[config.mk]
export PLATFORM = asap7
export DESIGN_NAME = stage_sequencer
export DESIGN_NICKNAME = d
export VERILOG_FILES = /design/src/rtl/stage_sequencer.sv
export SDC_FILE = /design/constraint.sdc
export NUM_CORES = 1
export LEC_CHECK = 0
export BUFFER_PORTS_ARGS = -buffer_cell BUFx2_ASAP7_75t_R
export CORE_MARGIN = 1
export CORE_UTILIZATION = 58
export CORNER = BC
export DETAILED_ROUTE_END_ITERATION = 7
export GPL_ROUTABILITY_DRIVEN = 1
export GPL_TIMING_DRIVEN = 0
export PLACE_DENSITY = 0.8
export SLEW_MARGIN = 20
export SYNTH_ARGS = -nofsm -noshare
export SYNTH_HDL_FRONTEND = slang
export SYNTH_SLANG_ARGS = --single-unit
[constraint.sdc]
# times in ps, capacitances in fF
create_clock -name clock -period 368 [get_ports clock]
set_clock_uncertainty 10 [all_clocks]
set_input_delay 36.8 -clock clock [delete_from_list [all_inputs] [get_ports clock]]
set_output_delay 36.8 -clock clock [all_outputs]
set_load 3 [all_outputs]
[src/rtl/stage_sequencer.sv]
// stage_sequencer: multi-cycle control sequencer for a five-stage datapath
//   (FETCH, DECODE, EXECUTE, MEMORY, WRITEBACK, plus a terminal HALT state).
// Latency: 5 falling edges per instruction, plus 1 per stalled MEMORY edge.
// Backpressure: mem_access && !mem_ready holds MEMORY. MEM_WAIT_MAX consecutive
//   stalls halt the sequencer with mem_timeout set.
// Optional: define STAGE_SEQ_SINGLE_STEP_EN to add a 'step' input that gates
//   FETCH->DECODE.
// Ports:
//   clock, reset (async, active-low), end_program, branch, zero, branch_offset,
//   mem_access, mem_ready, [step] -> pc, stage, stage_en, halted, mem_timeout,
//   instr_count.
// All state updates on the falling edge of clock.
module stage_sequencer #(
   parameter int PC_WIDTH     = 4,
   parameter int PROG_LEN     = 11,
   parameter int RESET_PC     = 0,
   parameter int MEM_WAIT_MAX = 15
) (
   input  logic                clock,
   input  logic                reset,
   input  logic                end_program,
   input  logic                branch,
   input  logic                zero,
   input  logic [PC_WIDTH-1:0] branch_offset,
   input  logic                mem_access,
   input  logic                mem_ready,
`ifdef STAGE_SEQ_SINGLE_STEP_EN
   input  logic                step,
`endif
   output logic [PC_WIDTH-1:0] pc,
   output logic [2:0]          stage,
   output logic [4:0]          stage_en,
   output logic                halted,
   output logic                mem_timeout,
   output logic [15:0]         instr_count
);

   typedef enum logic [2:0] {
      ST_FETCH     = 3'd0,
      ST_DECODE    = 3'd1,
      ST_EXECUTE   = 3'd2,
      ST_MEMORY    = 3'd3,
      ST_WRITEBACK = 3'd4,
      ST_HALT      = 3'd5
   } stage_e;

   // Two guard bits so pc + 1 + PROG_LEN cannot wrap before the modulo.
   localparam int             AW    = PC_WIDTH + 2;
   localparam logic [AW-1:0]  LEN_W = AW'(PROG_LEN);
   localparam logic [AW-1:0]  ONE_W = AW'(1);
   localparam logic [7:0]     WMAX  = 8'(MEM_WAIT_MAX);

   stage_e              stage_q, stage_d;
   logic [PC_WIDTH-1:0] pc_q, pc_d;
   logic [15:0]         cnt_q, cnt_d;
   logic [7:0]          wait_q, wait_d;
   logic                tmo_q, tmo_d;

   logic                fetch_go;
   logic [AW-1:0]       pc_ext, off_mod, pc_seq, pc_tgt;

`ifdef STAGE_SEQ_SINGLE_STEP_EN
   assign fetch_go = step;
`else
   assign fetch_go = 1'b1;
`endif

   // Next-PC candidates; only committed on the WRITEBACK edge.
   always_comb begin
      pc_ext  = AW'(pc_q);
      off_mod = AW'(branch_offset) % LEN_W;
      pc_seq  = (pc_ext + ONE_W) % LEN_W;
      pc_tgt  = (pc_ext + ONE_W + LEN_W - off_mod) % LEN_W;
   end

   always_comb begin
      stage_d = stage_q;
      pc_d    = pc_q;
      cnt_d   = cnt_q;
      wait_d  = wait_q;
      tmo_d   = tmo_q;
      unique case (stage_q)
         ST_FETCH: begin
            if (fetch_go) stage_d = ST_DECODE;
         end
         ST_DECODE: begin
            stage_d = end_program ? ST_HALT : ST_EXECUTE;
         end
         ST_EXECUTE: begin
            stage_d = ST_MEMORY;
         end
         ST_MEMORY: begin
            if (!mem_access || mem_ready) begin
               // Leaving MEMORY ends the stall run, so the next one starts from zero.
               stage_d = ST_WRITEBACK;
               wait_d  = '0;
            end else begin
               wait_d = wait_q + 8'd1;
               if (wait_q + 8'd1 == WMAX) begin
                  stage_d = ST_HALT;
                  tmo_d   = 1'b1;
               end
            end
         end
         ST_WRITEBACK: begin
            stage_d = ST_FETCH;
            cnt_d   = cnt_q + 16'd1;
            pc_d    = (branch && !zero) ? PC_WIDTH'(pc_tgt) : PC_WIDTH'(pc_seq);
         end
         ST_HALT: begin
            stage_d = ST_HALT;
         end
         default: begin
            stage_d = ST_HALT;
         end
      endcase
   end

   always_ff @(negedge clock or negedge reset) begin
      if (!reset) begin
         stage_q <= ST_FETCH;
         pc_q    <= PC_WIDTH'(RESET_PC);
         cnt_q   <= '0;
         wait_q  <= '0;
         tmo_q   <= 1'b0;
      end else begin
         stage_q <= stage_d;
         pc_q    <= pc_d;
         cnt_q   <= cnt_d;
         wait_q  <= wait_d;
         tmo_q   <= tmo_d;
      end
   end

   always_comb begin
      stage_en = 5'b00000;
      case (stage_q)
         ST_FETCH:     stage_en = 5'b00001;
         ST_DECODE:    stage_en = 5'b00010;
         ST_EXECUTE:   stage_en = 5'b00100;
         ST_MEMORY:    stage_en = 5'b01000;
         ST_WRITEBACK: stage_en = 5'b10000;
         default:      stage_en = 5'b00000;
      endcase
   end

   assign stage       = stage_q;
   assign pc          = pc_q;
   assign instr_count = cnt_q;
   assign halted      = (stage_q == ST_HALT);
   assign mem_timeout = tmo_q;

endmodule

Yosys cells after proc, flatten, opt, wreduce, memory -nomap -nowiden
Index checks and enable logic that the tools add are counted.
{ "totals": {"reg_bits": 32, "output_inout_bits": 30, "word_cells": 34} }
{ "classes": {"addsub": 5, "n_div": 3, "n_eq_ne": 7, "mux": 7, "bitwise": 1, "n_reduce_logical": 6} }
{ "ops": {"columns": ["op", "count"], "rows": [
  ["one-hot mux 5 bit (5 select lines)", 1],
  ["adder 16 x 1 -> 16 bit (second input constant)", 1],
  ["one-hot mux 3 bit (5 select lines)", 1],
  ["remainder unit 6 x 4 -> 6 bit (second input constant)", 2],
  ["two-way mux 3 bit", 3],
  ["adder 8 x 1 -> 8 bit (second input constant)", 1],
  ["== test 8 x 4 -> 1 bit (second input constant)", 1],
  ["two-way mux 8 bit", 1],
  ["adder 5 x 4 -> 6 bit (second input constant)", 1],
  ["== test 3 x 2 -> 1 bit (second input constant)", 2],
  ["== test 3 bit (second input constant)", 2],
  ["remainder unit 4 x 4 -> 6 bit (second input constant)", 1],
  ["subtractor 6 bit", 1],
  ["adder 4 x 1 -> 5 bit (second input constant)", 1],
  ["two-way mux 4 bit", 1],
  ["== test 3 x 1 -> 1 bit (second input constant)", 1],
  ["zero test 3 bit", 1],
  ["inequality test 3 bit (second input constant)", 1],
  ["AND reduction 3 bit", 1],
  ["zero test 1 bit", 2],
  ["logical AND 1 bit", 1],
  ["logical OR 1 bit", 1],
  ["inverter 1 bit", 1]
]} }

Logic depth before layout (Yosys ltp)
Gate-level depths: netlist of run 1.
{ "logic_depth": {"depth_word": 5, "ltp_mapped": 14, "depth_no_buf": 13} }

==> impl_metrics.csv, run 1 <==
group,metric,value,unit
worst_setup_path,rrSetupSlack,18,ps
finish,fin_nets,402,
timing,worstMarginPinSlew,104,ps
grt,grt_use_total,8.53,%
timing,final-hold-violation-count,0,
floorplan,start_util,59.5,%
timing,slew_headroom,67.3,%
hold_path,hold_class,"flip-flop to flip-flop",
synthesis,synth_seq_cells,32,
pwr,power_frac_comb,70.0,%
cts,cts_tree,"done",
synthesis,synth_top_area_share,35.2,%
place,dpl.hpwl,456,µm
synthesis,ys_seq_area_share,35.2,%
cts,cts_buffer_depth,2,
synthesis,yosys.area.top_type,"DFFASRHQNx1",
pwr,ir_drop,5800,µV
detailed_routing,wl_per_cell,1.47,µm
finish,layout.cells.non_filler,447,
pwr,leakage,27.0,nW
pwr,pwr-share-clk,15.0,%
worst_setup_path,path_class,"input port to flip-flop",
synthesis,yosysMostFrequentCell,"INVx1",
place,place_congestion,0.560,
synthesis,ys_warn_count,1,
floorplan,die_h,9.71,µm
floorplan,die_area,94.3,µm²
pwr,power.total,0.00109,W
grt,grt_pass1_wl,1.09,mm
worst_setup_path,rr_startpoint,"pc[1]",
floorplan,core,58.0,µm²
worst_setup_path,critPathMaxFanout,6,
floorplan,ios,41,
timing,fin_setup_tns,-431,ps
detailed_routing,dr.pass1.iters,4,
synthesis,synth_area_leaders,"DFFASRHQNx1 (35%), XNOR2x2 (8.4%), AO21x1 (6.6%), INVx1 (5.2%), AND2x2 (4.3%)",
cts,cts_max_level,2,
cts,cts-buffers-inserted,5,
synthesis,ys.flop_type,"DFFASRHQNx1",
synthesis,ys_top_cells_by_count,"INVx1 (41), DFFASRHQNx1 (32), AO21x1 (26)",
synthesis,synth_area_per_cell,0.133,µm²
pwr,p_sw,0.000471,W
floorplan,die_w,9.71,µm
worst_setup_path,r2r-end,"pc[0]",
worst_setup_path,endpoint_kind,"flip-flop",
timing,timing.final.ws_setup,-69.0,ps
detailed_routing,drt_iter0_drc,50,
synthesis,synth_async_sr_flop_share,100,%
cts,numClockSinks,32,
floorplan,rows,28,
place,placed_cells,384,
synthesis,netlist-cell-type-count,38,
run_status,violations,"negative setup slack",
pwr,sequentialPowerShare,15.0,%
finish,final-seq-area,12.1,µm²
grt,grt_max_degree,33,
detailed_routing,drc,0,
detailed_routing,ant_nets,0,
detailed_routing,wl_m3,339,µm
hold_path,worstHoldStart,"instr_count[15]",
detailed_routing,wirelength,655,µm
finish,diodes,0,
cts,clkTransAtPathRegs,10,ps
finish,final_core_util,80.1,%
hold_path,min_to,"instr_count[15]",
detailed_routing,wl_m2,234,µm
finish,drive_gt1_share,42.7,%
place,place_ws,-128,ps
place,io_buffers,37,
run_status,outcome,"complete, but fails checks",
timing,rsz0062_at_grt,"true",
worst_setup_path,startpoint_type,"input port",
pwr,p_int,0.000621,W
synthesis,synth_cells,260,
grt,grt_pass1_vias,2600,
detailed_routing,m4_length,53,µm
flow_run,max-cap-violations,0,
hold_path,holdPathStages,1,
cts,clkLatencyLatePin,49,ps
detailed_routing,num_vias,2762,
detailed_routing,vias_per_cell,6.18,
worst_setup_path,worstPathArrival,276,ps
pwr,powerDensity,23500,mW/mm²
finish,multiInputGateArea,20.1,µm²
cts,root_buffer,"BUFx2",
timing,setup_viol,12,
finish,area_growth,34.6,%
timing,final_max_slew_viol_count,0,
worst_setup_path,required,207,ps
pwr,swShare,43.1,%
synthesis,syn_area,34.5,µm²
finish,nFillCells,303,
grt,grt-ovfl-total,0,
worst_setup_path,reg2reg_depth,13,
==> cells by family after synthesis <==
group | count (synthesis) | synth area share, %
flops | 32 | 35.2
buf+inv | 52 | 7.65
xor+xnor | 23 | 10.7
compound gates | 70 | 23.5
simple gates | 80 | 21.9
fa+ha+maj | 2 | 0.973
other cells | 1 | 0.127
==> cell type report <==
| cell class | instances | share of cell area [%] |
|---|---|---|
| inverters | 40 | 4.46 |
| plain buffers | 9 | 2.36 |
| flip-flops and latches | 32 | 26.1 |
| well taps | 56 | 3.52 |
| multi-input cells | 175 | 43.2 |
| clock buffers | 6 | 1.73 |
| tie cells | 32 | 3.02 |
| repair buffers | 63 | 12.3 |
| clock inverters | 34 | 3.27 |
==> state kept, by name, summed over array words and instances, names as in the netlist <==
name / cells
instr_count: 16
wait_q: 8
pc: 4
stage: 3
mem_timeout: 1
==> worst max-delay path, cell delays in order <==
cell and delay, ps:
BUFx2 17, NAND2x1 14, AOI21x1 13, XNOR2x2 29
FAx1 18, XOR2x2 28, XNOR2x2 22, OAI21x1 15
BUFx6f 18, NOR3x1 7, AND3x1 19, AO221x1 17
OA31x2 19
==> layer usage <==
metal / part of all wire, % / GRT usage (%) / vias up
M7: 0 / 0 / -
M6: 0 / 0 / 0
M5: 4.3 / 4.13 / 0
M4: 8.1 / 2.66 / 34
M3: 52 / 17.1 / 154
M2: 36 / 17.8 / 1482
M1: - / - / 1092
==> worst max path at each step <==
stage,startpoint,to,cells past startpoint
floorplan,branch_offset[1],pc[2],14
global placement,branch_offset[1],pc[2],14
detailed placement,branch_offset[0],pc[2],12
CTS,branch_offset[0],pc[1],13
global route,branch_offset[1],pc[1],15
finish,branch_offset[0],pc[1],13
==> what timing repair did <==
| action | 4_1_cts | 5_1_grt |
|---|---|---|
| gates cloned | 0 | 0 |
| gates resized for setup | 38 | 8 |
| endpoints found under the setup margin | 15 | 16 |
| hold endpoints to repair | 0 | 0 |
| hold buffers | 0 | 0 |
| pin swaps | 10 | 9 |
| setup buffers | 19 | 7 |
==> power groups by stage <==
stage / registers [W] / clock network (W) / logic (W)
2_1_floorplan: 0.000164 / 0.0000268 / 0.000552
3_3_place_gp: 0.000167 / 0.0000268 / 0.000629
3_5_place_dp: 0.000167 / 0.0000268 / 0.000633
4_1_cts: 0.000163 / 0.000162 / 0.000736
5_1_grt: 0.000165 / 0.000174 / 0.000791
6_report: 0.000164 / 0.000164 / 0.000765
==> per-stage QoR <==
stage | hold WS, ps | cell area, µm²
after floorplan | 28.3 | 36.4
after global placement | 29.5 | 40.7
after detailed placement | 30.7 | 40.7
after CTS | 30.9 | 45.7
after global routing | 30.7 | 46.4
final | 29.7 | 46.4
==> placed cells by master (no fill, tap or decap), types with 2 or more instances in the layout <==
cell type    Yosys  layout
INVx1           41      62
BUFx2            8      35
DFFASRHQNx1     32      32
TIEHIx1          1      32
BUFx3            3      28
AO21x1          26      26
XNOR2x2         18      18
AND2x2          17      15
AND3x1          15      14
BUFx6f           0      13
OAI21x1         12      12
OA21x2          10      10
NAND2x1         11      10
OR3x1            8       8
AOI21x1          7       7
INVx2            0       6
OR2x2            6       6
NOR2x1           6       5
INVx4            0       4
XOR2x2           4       4
OA31x2           4       4
OR3x2            3       3
OA211x2          3       3
OR3x4            2       2
OR4x1            2       2
NAND2x2          1       2
OR5x1            2       2
AND4x1           2       2
AND2x4           0       2
AO32x1           2       2
AO221x1          2       2
NOR3x1           2       2
Note: power is estimated with default switching activity, not from simulation.
==> run 2, diff against run 1 <==
--- a/config.mk
+++ b/config.mk
@@ -7,12 +7,13 @@
 export LEC_CHECK = 0
 export BUFFER_PORTS_ARGS = -buffer_cell BUFx2_ASAP7_75t_R
 export CORE_MARGIN = 1
-export CORE_UTILIZATION = 58
+export CORE_UTILIZATION = 59
 export CORNER = BC
+export CTS_BUF_LIST = BUFx4_ASAP7_75t_R BUFx8_ASAP7_75t_R
 export DETAILED_ROUTE_END_ITERATION = 7
 export GPL_ROUTABILITY_DRIVEN = 1
 export GPL_TIMING_DRIVEN = 0
-export PLACE_DENSITY = 0.8
+export PLACE_DENSITY = 0.82
 export SLEW_MARGIN = 20
 export SYNTH_ARGS = -nofsm -noshare
 export SYNTH_HDL_FRONTEND = slang
==> run 2 against run 1 <==
Flip-flop and latch count unchanged; critical path depth rose by 1; non-clock buffer count grew 13; hold slack improved by 1.7 ps; cell area rose by 2.7%; the flow still finishes with violations (negative setup slack); cell count up 2.9%; combinational power grew 5.1%; via count increased by 2.2%; die area decreased by 1.4%; first-iteration DRC count is 6.0% lower; sequential share of layout area decreased by 0.68 points; global-route usage up 0.59 points.
==> impl_metrics.csv, run 2 (synthesized netlist as in run 1, its figures left out) <==
group,metric,value,unit
run_status,outcome,"complete, but fails checks",
run_status,violations,"negative setup slack",
timing,timing.final.ws_setup,-70.1,ps
grt,grt_use_total,9.12,%
hold_path,worstHoldStart,"instr_count[15]",
flow_run,max-cap-violations,0,
worst_setup_path,reg2reg_depth,12,
timing,rsz0062_at_grt,"true",
timing,worstMarginPinSlew,105,ps
detailed_routing,vias_per_cell,6.14,
place,place_congestion,0.529,
detailed_routing,wirelength,699,µm
grt,use_m4,2.81,%
cts,cts_tree,"done",
grt,m3_usage,19.0,%
cts,cts_max_level,2,
finish,largest_register_ffs,16,
place,placed_cells,384,
timing,final-hold-violation-count,0,
timing,slew_headroom,67.2,%
finish,layout.cells.non_filler,460,
timing,fin_worst_hold_slack,31.4,ps
worst_setup_path,r2r-end,"instr_count[15]",
cts,clkTransAtPathRegs,9,ps
grt,grt_pass1_vias,2596,
detailed_routing,wl_per_cell,1.52,µm
pwr,powerDensity,23400,mW/mm²
finish,area_growth,38.2,%
finish,layout_commonest_cell,"INVx1",
grt,busiest_layer,"M3",
floorplan,die_h,9.64,µm
detailed_routing,drt_iter0_drc,47,
floorplan,start_util,59.9,%
hold_path,hold_class,"flip-flop to flip-flop",
grt,grt_pass1_wl,1.09,mm
place,dpl.hpwl,454,µm
detailed_routing,dr.pass1.iters,3,
floorplan,rows,28,
finish,final-seq-area,12.1,µm²
floorplan,die_w,9.64,µm
hold_path,min_to,"instr_count[15]",
detailed_routing,ant_nets,0,
grt,grt_max_degree,33,
floorplan,die_area,93.0,µm²
detailed_routing,wl_m2,234,µm
cts,numClockSinks,32,
cts,cts-buffers-inserted,5,
finish,drive_gt1_share,44.8,%
timing,final_max_slew_viol_count,0,
grt,m2_usage,18.6,%
detailed_routing,num_vias,2824,
worst_setup_path,critPathMaxStageDelay,29,ps
worst_setup_path,worstPathArrival,279,ps
grt,grt-ovfl-total,0,
detailed_routing,wl_m3,372,µm
finish,fin_nets,415,
worst_setup_path,rrSetupSlack,14,ps
worst_setup_path,endpoint_kind,"flip-flop",
pwr,ir_drop,6370,µV
worst_setup_path,cp_common_cell,"AND3x1",
worst_setup_path,critPathMaxFanout,7,
finish,final_core_util,82.8,%
timing,setup_viol,13,
cts,root_buffer,"BUFx4",
worst_setup_path,path_cells,"BUFx4f -> AND3x1 -> AO21x1 -> AO32x1 -> INVx1 -> FAx1 -> XOR2x2 -> XNOR2x2 -> OAI21x1 -> BUFx6f -> NOR3x1 -> AND3x1 -> AO221x1 -> OA31x2",
worst_setup_path,required,209,ps
detailed_routing,m4_length,65,µm
hold_path,holdPathStages,1,
worst_setup_path,cpLargestDelayFamily,"compound AO/OA/AOI/OAI gates",
cts,cts_buffer_depth,2,
worst_setup_path,path_class,"input port to flip-flop",
worst_setup_path,rr_startpoint,"stage[2]",
finish,mostFrequentLayoutCells,"INVx1 (61), BUFx3 (39), DFFASRHQNx1 (32), TIEHIx1 (32), BUFx2 (28)",
place,io_buffers,37,
worst_setup_path,cp_slowest_cell,"XOR2x2",
cts,clkLatencyLatePin,53,ps
worst_setup_path,startpoint_type,"input port",
floorplan,core,57.6,µm²
floorplan,ios,41,
detailed_routing,drc,0,
finish,nFillCells,258,
finish,diodes,0,
pwr,leakage,28.4,nW
finish,multiInputGateArea,20.1,µm²
worst_setup_path,critPathBufInv,3,
run 2: changes by cell type in the layout (fill, tap and decap cells not counted), sizes merged:
| cell | before | now |
|---|---|---|
| INV | 74 | 75 |
| BUF | 78 | 90 |
run 2: cell type report:
type	instances	area share, %
Sequential cell	32	25.5
Timing Repair Buffer	75	14.6
Inverter	40	4.37
Multi-Input combinational cell	175	42.1
Clock inverter	35	3.49
Tap cell	56	3.43
Buffer	10	2.54
Tie cell	32	2.94
Clock buffer	5	1.07
run 2: worst max path at each step:
| stage | to | from | slack (ps) | cells past startpoint |
|---|---|---|---|---|
| 6_report | pc[1] | branch_offset[2] | -70 | 14 |
| 5_1_grt | pc[1] | branch_offset[1] | -74 | 15 |
| 4_1_cts | pc[1] | branch_offset[1] | -68 | 15 |
| 3_5_place_dp | pc[2] | branch_offset[0] | -128 | 12 |
| 3_3_place_gp | pc[2] | branch_offset[1] | -127 | 14 |
| 2_1_floorplan | pc[2] | branch_offset[1] | -118 | 14 |
run 2: power by group:
part	internal (W)	switching, W
Clock	0.0000569	0.0000922
Sequential	0.000139	0.0000238
Combinational	0.000435	0.000369
Total	0.000632	0.000485
run 2: per-stage QoR:
stage / setup slack, ps / instance area [µm²] / setup TNS [ps] / power, W
floorplan: -118 / 36.4 / -428 / 0.000743
global placement: -127 / 40.7 / -493 / 0.000822
detailed placement: -128 / 40.7 / -497 / 0.000826
CTS: -67.7 / 45.5 / -405 / 0.00104
global route: -73.5 / 47.7 / -509 / 0.00116
finish: -70.1 / 47.7 / -451 / 0.00112
run 2: repair_timing:
item,CTS,global route
setup buffers,18,20
hold buffers,0,0
endpoints found under the hold margin,0,0
setup endpoints to repair,15,21
gates cloned,0,0
gates resized for setup,43,10
pin swaps,13,10
run 2: layer usage:
| metal | up-vias | share of wire, % |
|---|---|---|
| M1 | 1118 | - |
| M2 | 1483 | 33 |
| M3 | 186 | 53 |
| M4 | 37 | 9.3 |
| M5 | 0 | 3.7 |
| M6 | 0 | 0 |
| M7 | - | 0 |
==> run 3, diff against run 2 <==
--- a/config.mk
+++ b/config.mk
@@ -6,13 +6,13 @@
 export NUM_CORES = 1
 export LEC_CHECK = 0
 export BUFFER_PORTS_ARGS = -buffer_cell BUFx2_ASAP7_75t_R
-export CORE_MARGIN = 1
 export CORE_UTILIZATION = 59
 export CORNER = BC
 export CTS_BUF_LIST = BUFx4_ASAP7_75t_R BUFx8_ASAP7_75t_R
 export DETAILED_ROUTE_END_ITERATION = 7
 export GPL_ROUTABILITY_DRIVEN = 1
 export GPL_TIMING_DRIVEN = 0
+export MAX_ROUTING_LAYER = M5
 export PLACE_DENSITY = 0.82
 export SLEW_MARGIN = 20
 export SYNTH_ARGS = -nofsm -noshare
==> run 3 against run 2 <==
Via count grew 0.14%; clock power is essentially flat; the run still ends with negative setup slack unresolved; global-route usage grew 2.8 points; non-clock buffer count is the same; clock-buffer cell count is the same; flip-flop and latch count is the same; cell count is the same; highest routed layer unchanged; die area is the same; wire length shrank 3.6%; register-to-register slack is essentially flat; power is essentially flat.
==> impl_metrics.csv, run 3 (synthesized netlist as in run 1, its figures left out) <==
group,metric,value,unit
finish,largest_register_ffs,16,
run_status,violations,"negative setup slack",
grt,grt_max_degree,33,
floorplan,die_area,93.0,µm²
grt,m3_usage,18.8,%
place,placement.cell_area,40.7,µm²
worst_setup_path,cp_slowest_cell,"XOR2x2",
timing,setup_viol,13,
timing,rsz0062_at_grt,"true",
worst_setup_path,cp_common_cell,"AND3x1",
grt,grt-ovfl-total,0,
timing,worstMarginPinSlew,101,ps
floorplan,die_h,9.64,µm
cts,clkLatencyLatePin,53,ps
pwr,sequentialPowerShare,14.6,%
worst_setup_path,worstPathArrival,277,ps
cts,numClockSinks,32,
worst_setup_path,cpLargestDelayFamily,"compound AO/OA/AOI/OAI gates",
timing,timing.final.ws_setup,-67.4,ps
finish,area_growth,38.2,%
pwr,swShare,43.4,%
grt,busiest_layer,"M2",
floorplan,start_util,59.9,%
grt,grt_pass1_vias,2595,
worst_setup_path,endpoint_kind,"flip-flop",
grt,m2_usage,18.9,%
worst_setup_path,reg2reg_depth,12,
floorplan,ios,41,
worst_setup_path,rr_startpoint,"stage[2]",
pwr,power_frac_comb,72.0,%
detailed_routing,wirelength,674,µm
place,io_buffers,37,
grt,grt_use_total,11.9,%
finish,nFillCells,255,
hold_path,holdPathStages,1,
floorplan,rows,28,
pwr,ir_drop,6230,µV
cts,cts-buffers-inserted,5,
cts,cts_tree,"done",
timing,slew_headroom,68.4,%
pwr,p_sw,0.000484,W
place,dpl.hpwl,454,µm
detailed_routing,num_vias,2828,
flow_run,max-cap-violations,0,
detailed_routing,drc,0,
pwr,powerDensity,23400,mW/mm²
pwr,leakage,28.4,nW
detailed_routing,dr.pass1.iters,3,
pwr,p_int,0.000632,W
hold_path,min_to,"instr_count[15]",
finish,layout_commonest_cell,"INVx1",
grt,use_m4,2.54,%
finish,diodes,0,
timing,final_max_slew_viol_count,0,
worst_setup_path,required,209,ps
grt,grt_pass1_wl,1.09,mm
detailed_routing,drt_iter0_drc,53,
cts,root_buffer,"BUFx4",
worst_setup_path,critPathBufInv,4,
finish,mostFrequentLayoutCells,"INVx1 (61), BUFx3 (39), DFFASRHQNx1 (32), TIEHIx1 (32), BUFx2 (28)",
run_status,outcome,"complete, but fails checks",
hold_path,hold_class,"flip-flop to flip-flop",
detailed_routing,wl_per_cell,1.47,µm
worst_setup_path,critPathMaxStageDelay,29,ps
floorplan,core,57.6,µm²
worst_setup_path,startpoint_type,"input port",
finish,design_area,47.7,µm²
cts,cts_max_level,2,
detailed_routing,vias_per_cell,6.15,
pwr,pwr-share-clk,13.4,%
worst_setup_path,critPathMaxFanout,5,
timing,final-hold-violation-count,0,
finish,final_core_util,82.8,%
worst_setup_path,path_cells,"BUFx12f -> INVx5 -> AND3x1 -> AO21x1 -> AO32x1 -> INVx1 -> FAx1 -> XOR2x2 -> XNOR2x2 -> OAI21x1 -> BUFx6f -> NOR3x1 -> AND3x1 -> AO221x1 -> OA31x2",
place,place_congestion,0.578,
worst_setup_path,r2r-end,"instr_count[15]",
cts,clkTransAtPathRegs,9,ps
finish,drive_gt1_share,44.8,%
hold_path,worstHoldStart,"instr_count[15]",
cts,cts_buffer_depth,2,
floorplan,die_w,9.64,µm
detailed_routing,ant_nets,0,
worst_setup_path,path_class,"input port to flip-flop",
finish,fin_nets,415,
worst_setup_path,rrSetupSlack,12,ps
-- run 3: cell counts in the layout (fill, tap and decap cells not counted) --
No cell type changed its count.
-- run 3: repair_timing --
action | CTS | global route
pin swaps | 13 | 10
setup buffers | 18 | 20
setup endpoints to repair | 15 | 21
hold buffers | 0 | 0
gates resized for setup | 43 | 10
-- run 3: layer usage --
layer	wire length [µm]	share of wire, %
M7	0	0
M6	0	0
M5	31	4.6
M4	60	8.9
M3	346	51
M2	236	35
-- run 3: area by class of cell --
cell class | instances | area [µm²] | share of cell area [%]
tie cells | 32 | 1.40 | 2.94
well taps | 56 | 1.63 | 3.43
clock buffers | 5 | 0.510 | 1.07
multi-input cells | 175 | 20.1 | 42.1
flip-flops and latches | 32 | 12.1 | 25.5
clock inverters | 35 | 1.66 | 3.49
repair buffers | 75 | 6.95 | 14.6
inverters | 40 | 2.08 | 4.37
plain buffers | 10 | 1.21 | 2.54
-- run 3: worst max-delay path by stage --
stage / to / from / cells past startpoint / slack [ps]
global route: pc[1] / branch_offset[1] / 15 / -72
CTS: pc[1] / branch_offset[1] / 15 / -68
floorplan: pc[2] / branch_offset[1] / 14 / -118
detailed placement: pc[2] / branch_offset[0] / 12 / -128
finish: pc[1] / branch_offset[1] / 15 / -67
global placement: pc[2] / branch_offset[1] / 14 / -127
-- run 3: power groups by stage --
stage | logic, W | clock network (W) | registers, W
2_1_floorplan | 0.000552 | 0.0000268 | 0.000164
3_3_place_gp | 0.000629 | 0.0000268 | 0.000167
3_5_place_dp | 0.000632 | 0.0000268 | 0.000167
4_1_cts | 0.000729 | 0.000148 | 0.000164
5_1_grt | 0.000830 | 0.000159 | 0.000165
6_report | 0.000803 | 0.000149 | 0.000163
-- run 3: metrics by stage --
step | total power (W) | hold WS (ps) | setup slack (ps) | TNS (ps) | std cells
after floorplan | 0.000743 | 28.3 | -118 | -428 | 291
after global placement | 0.000822 | 29.3 | -127 | -493 | 384
after detailed placement | 0.000826 | 31.4 | -128 | -498 | 384
after CTS | 0.00104 | 31.6 | -67.8 | -406 | 440
after global routing | 0.00115 | 33.3 | -71.9 | -503 | 460
final | 0.00112 | 31.9 | -67.4 | -442 | 460
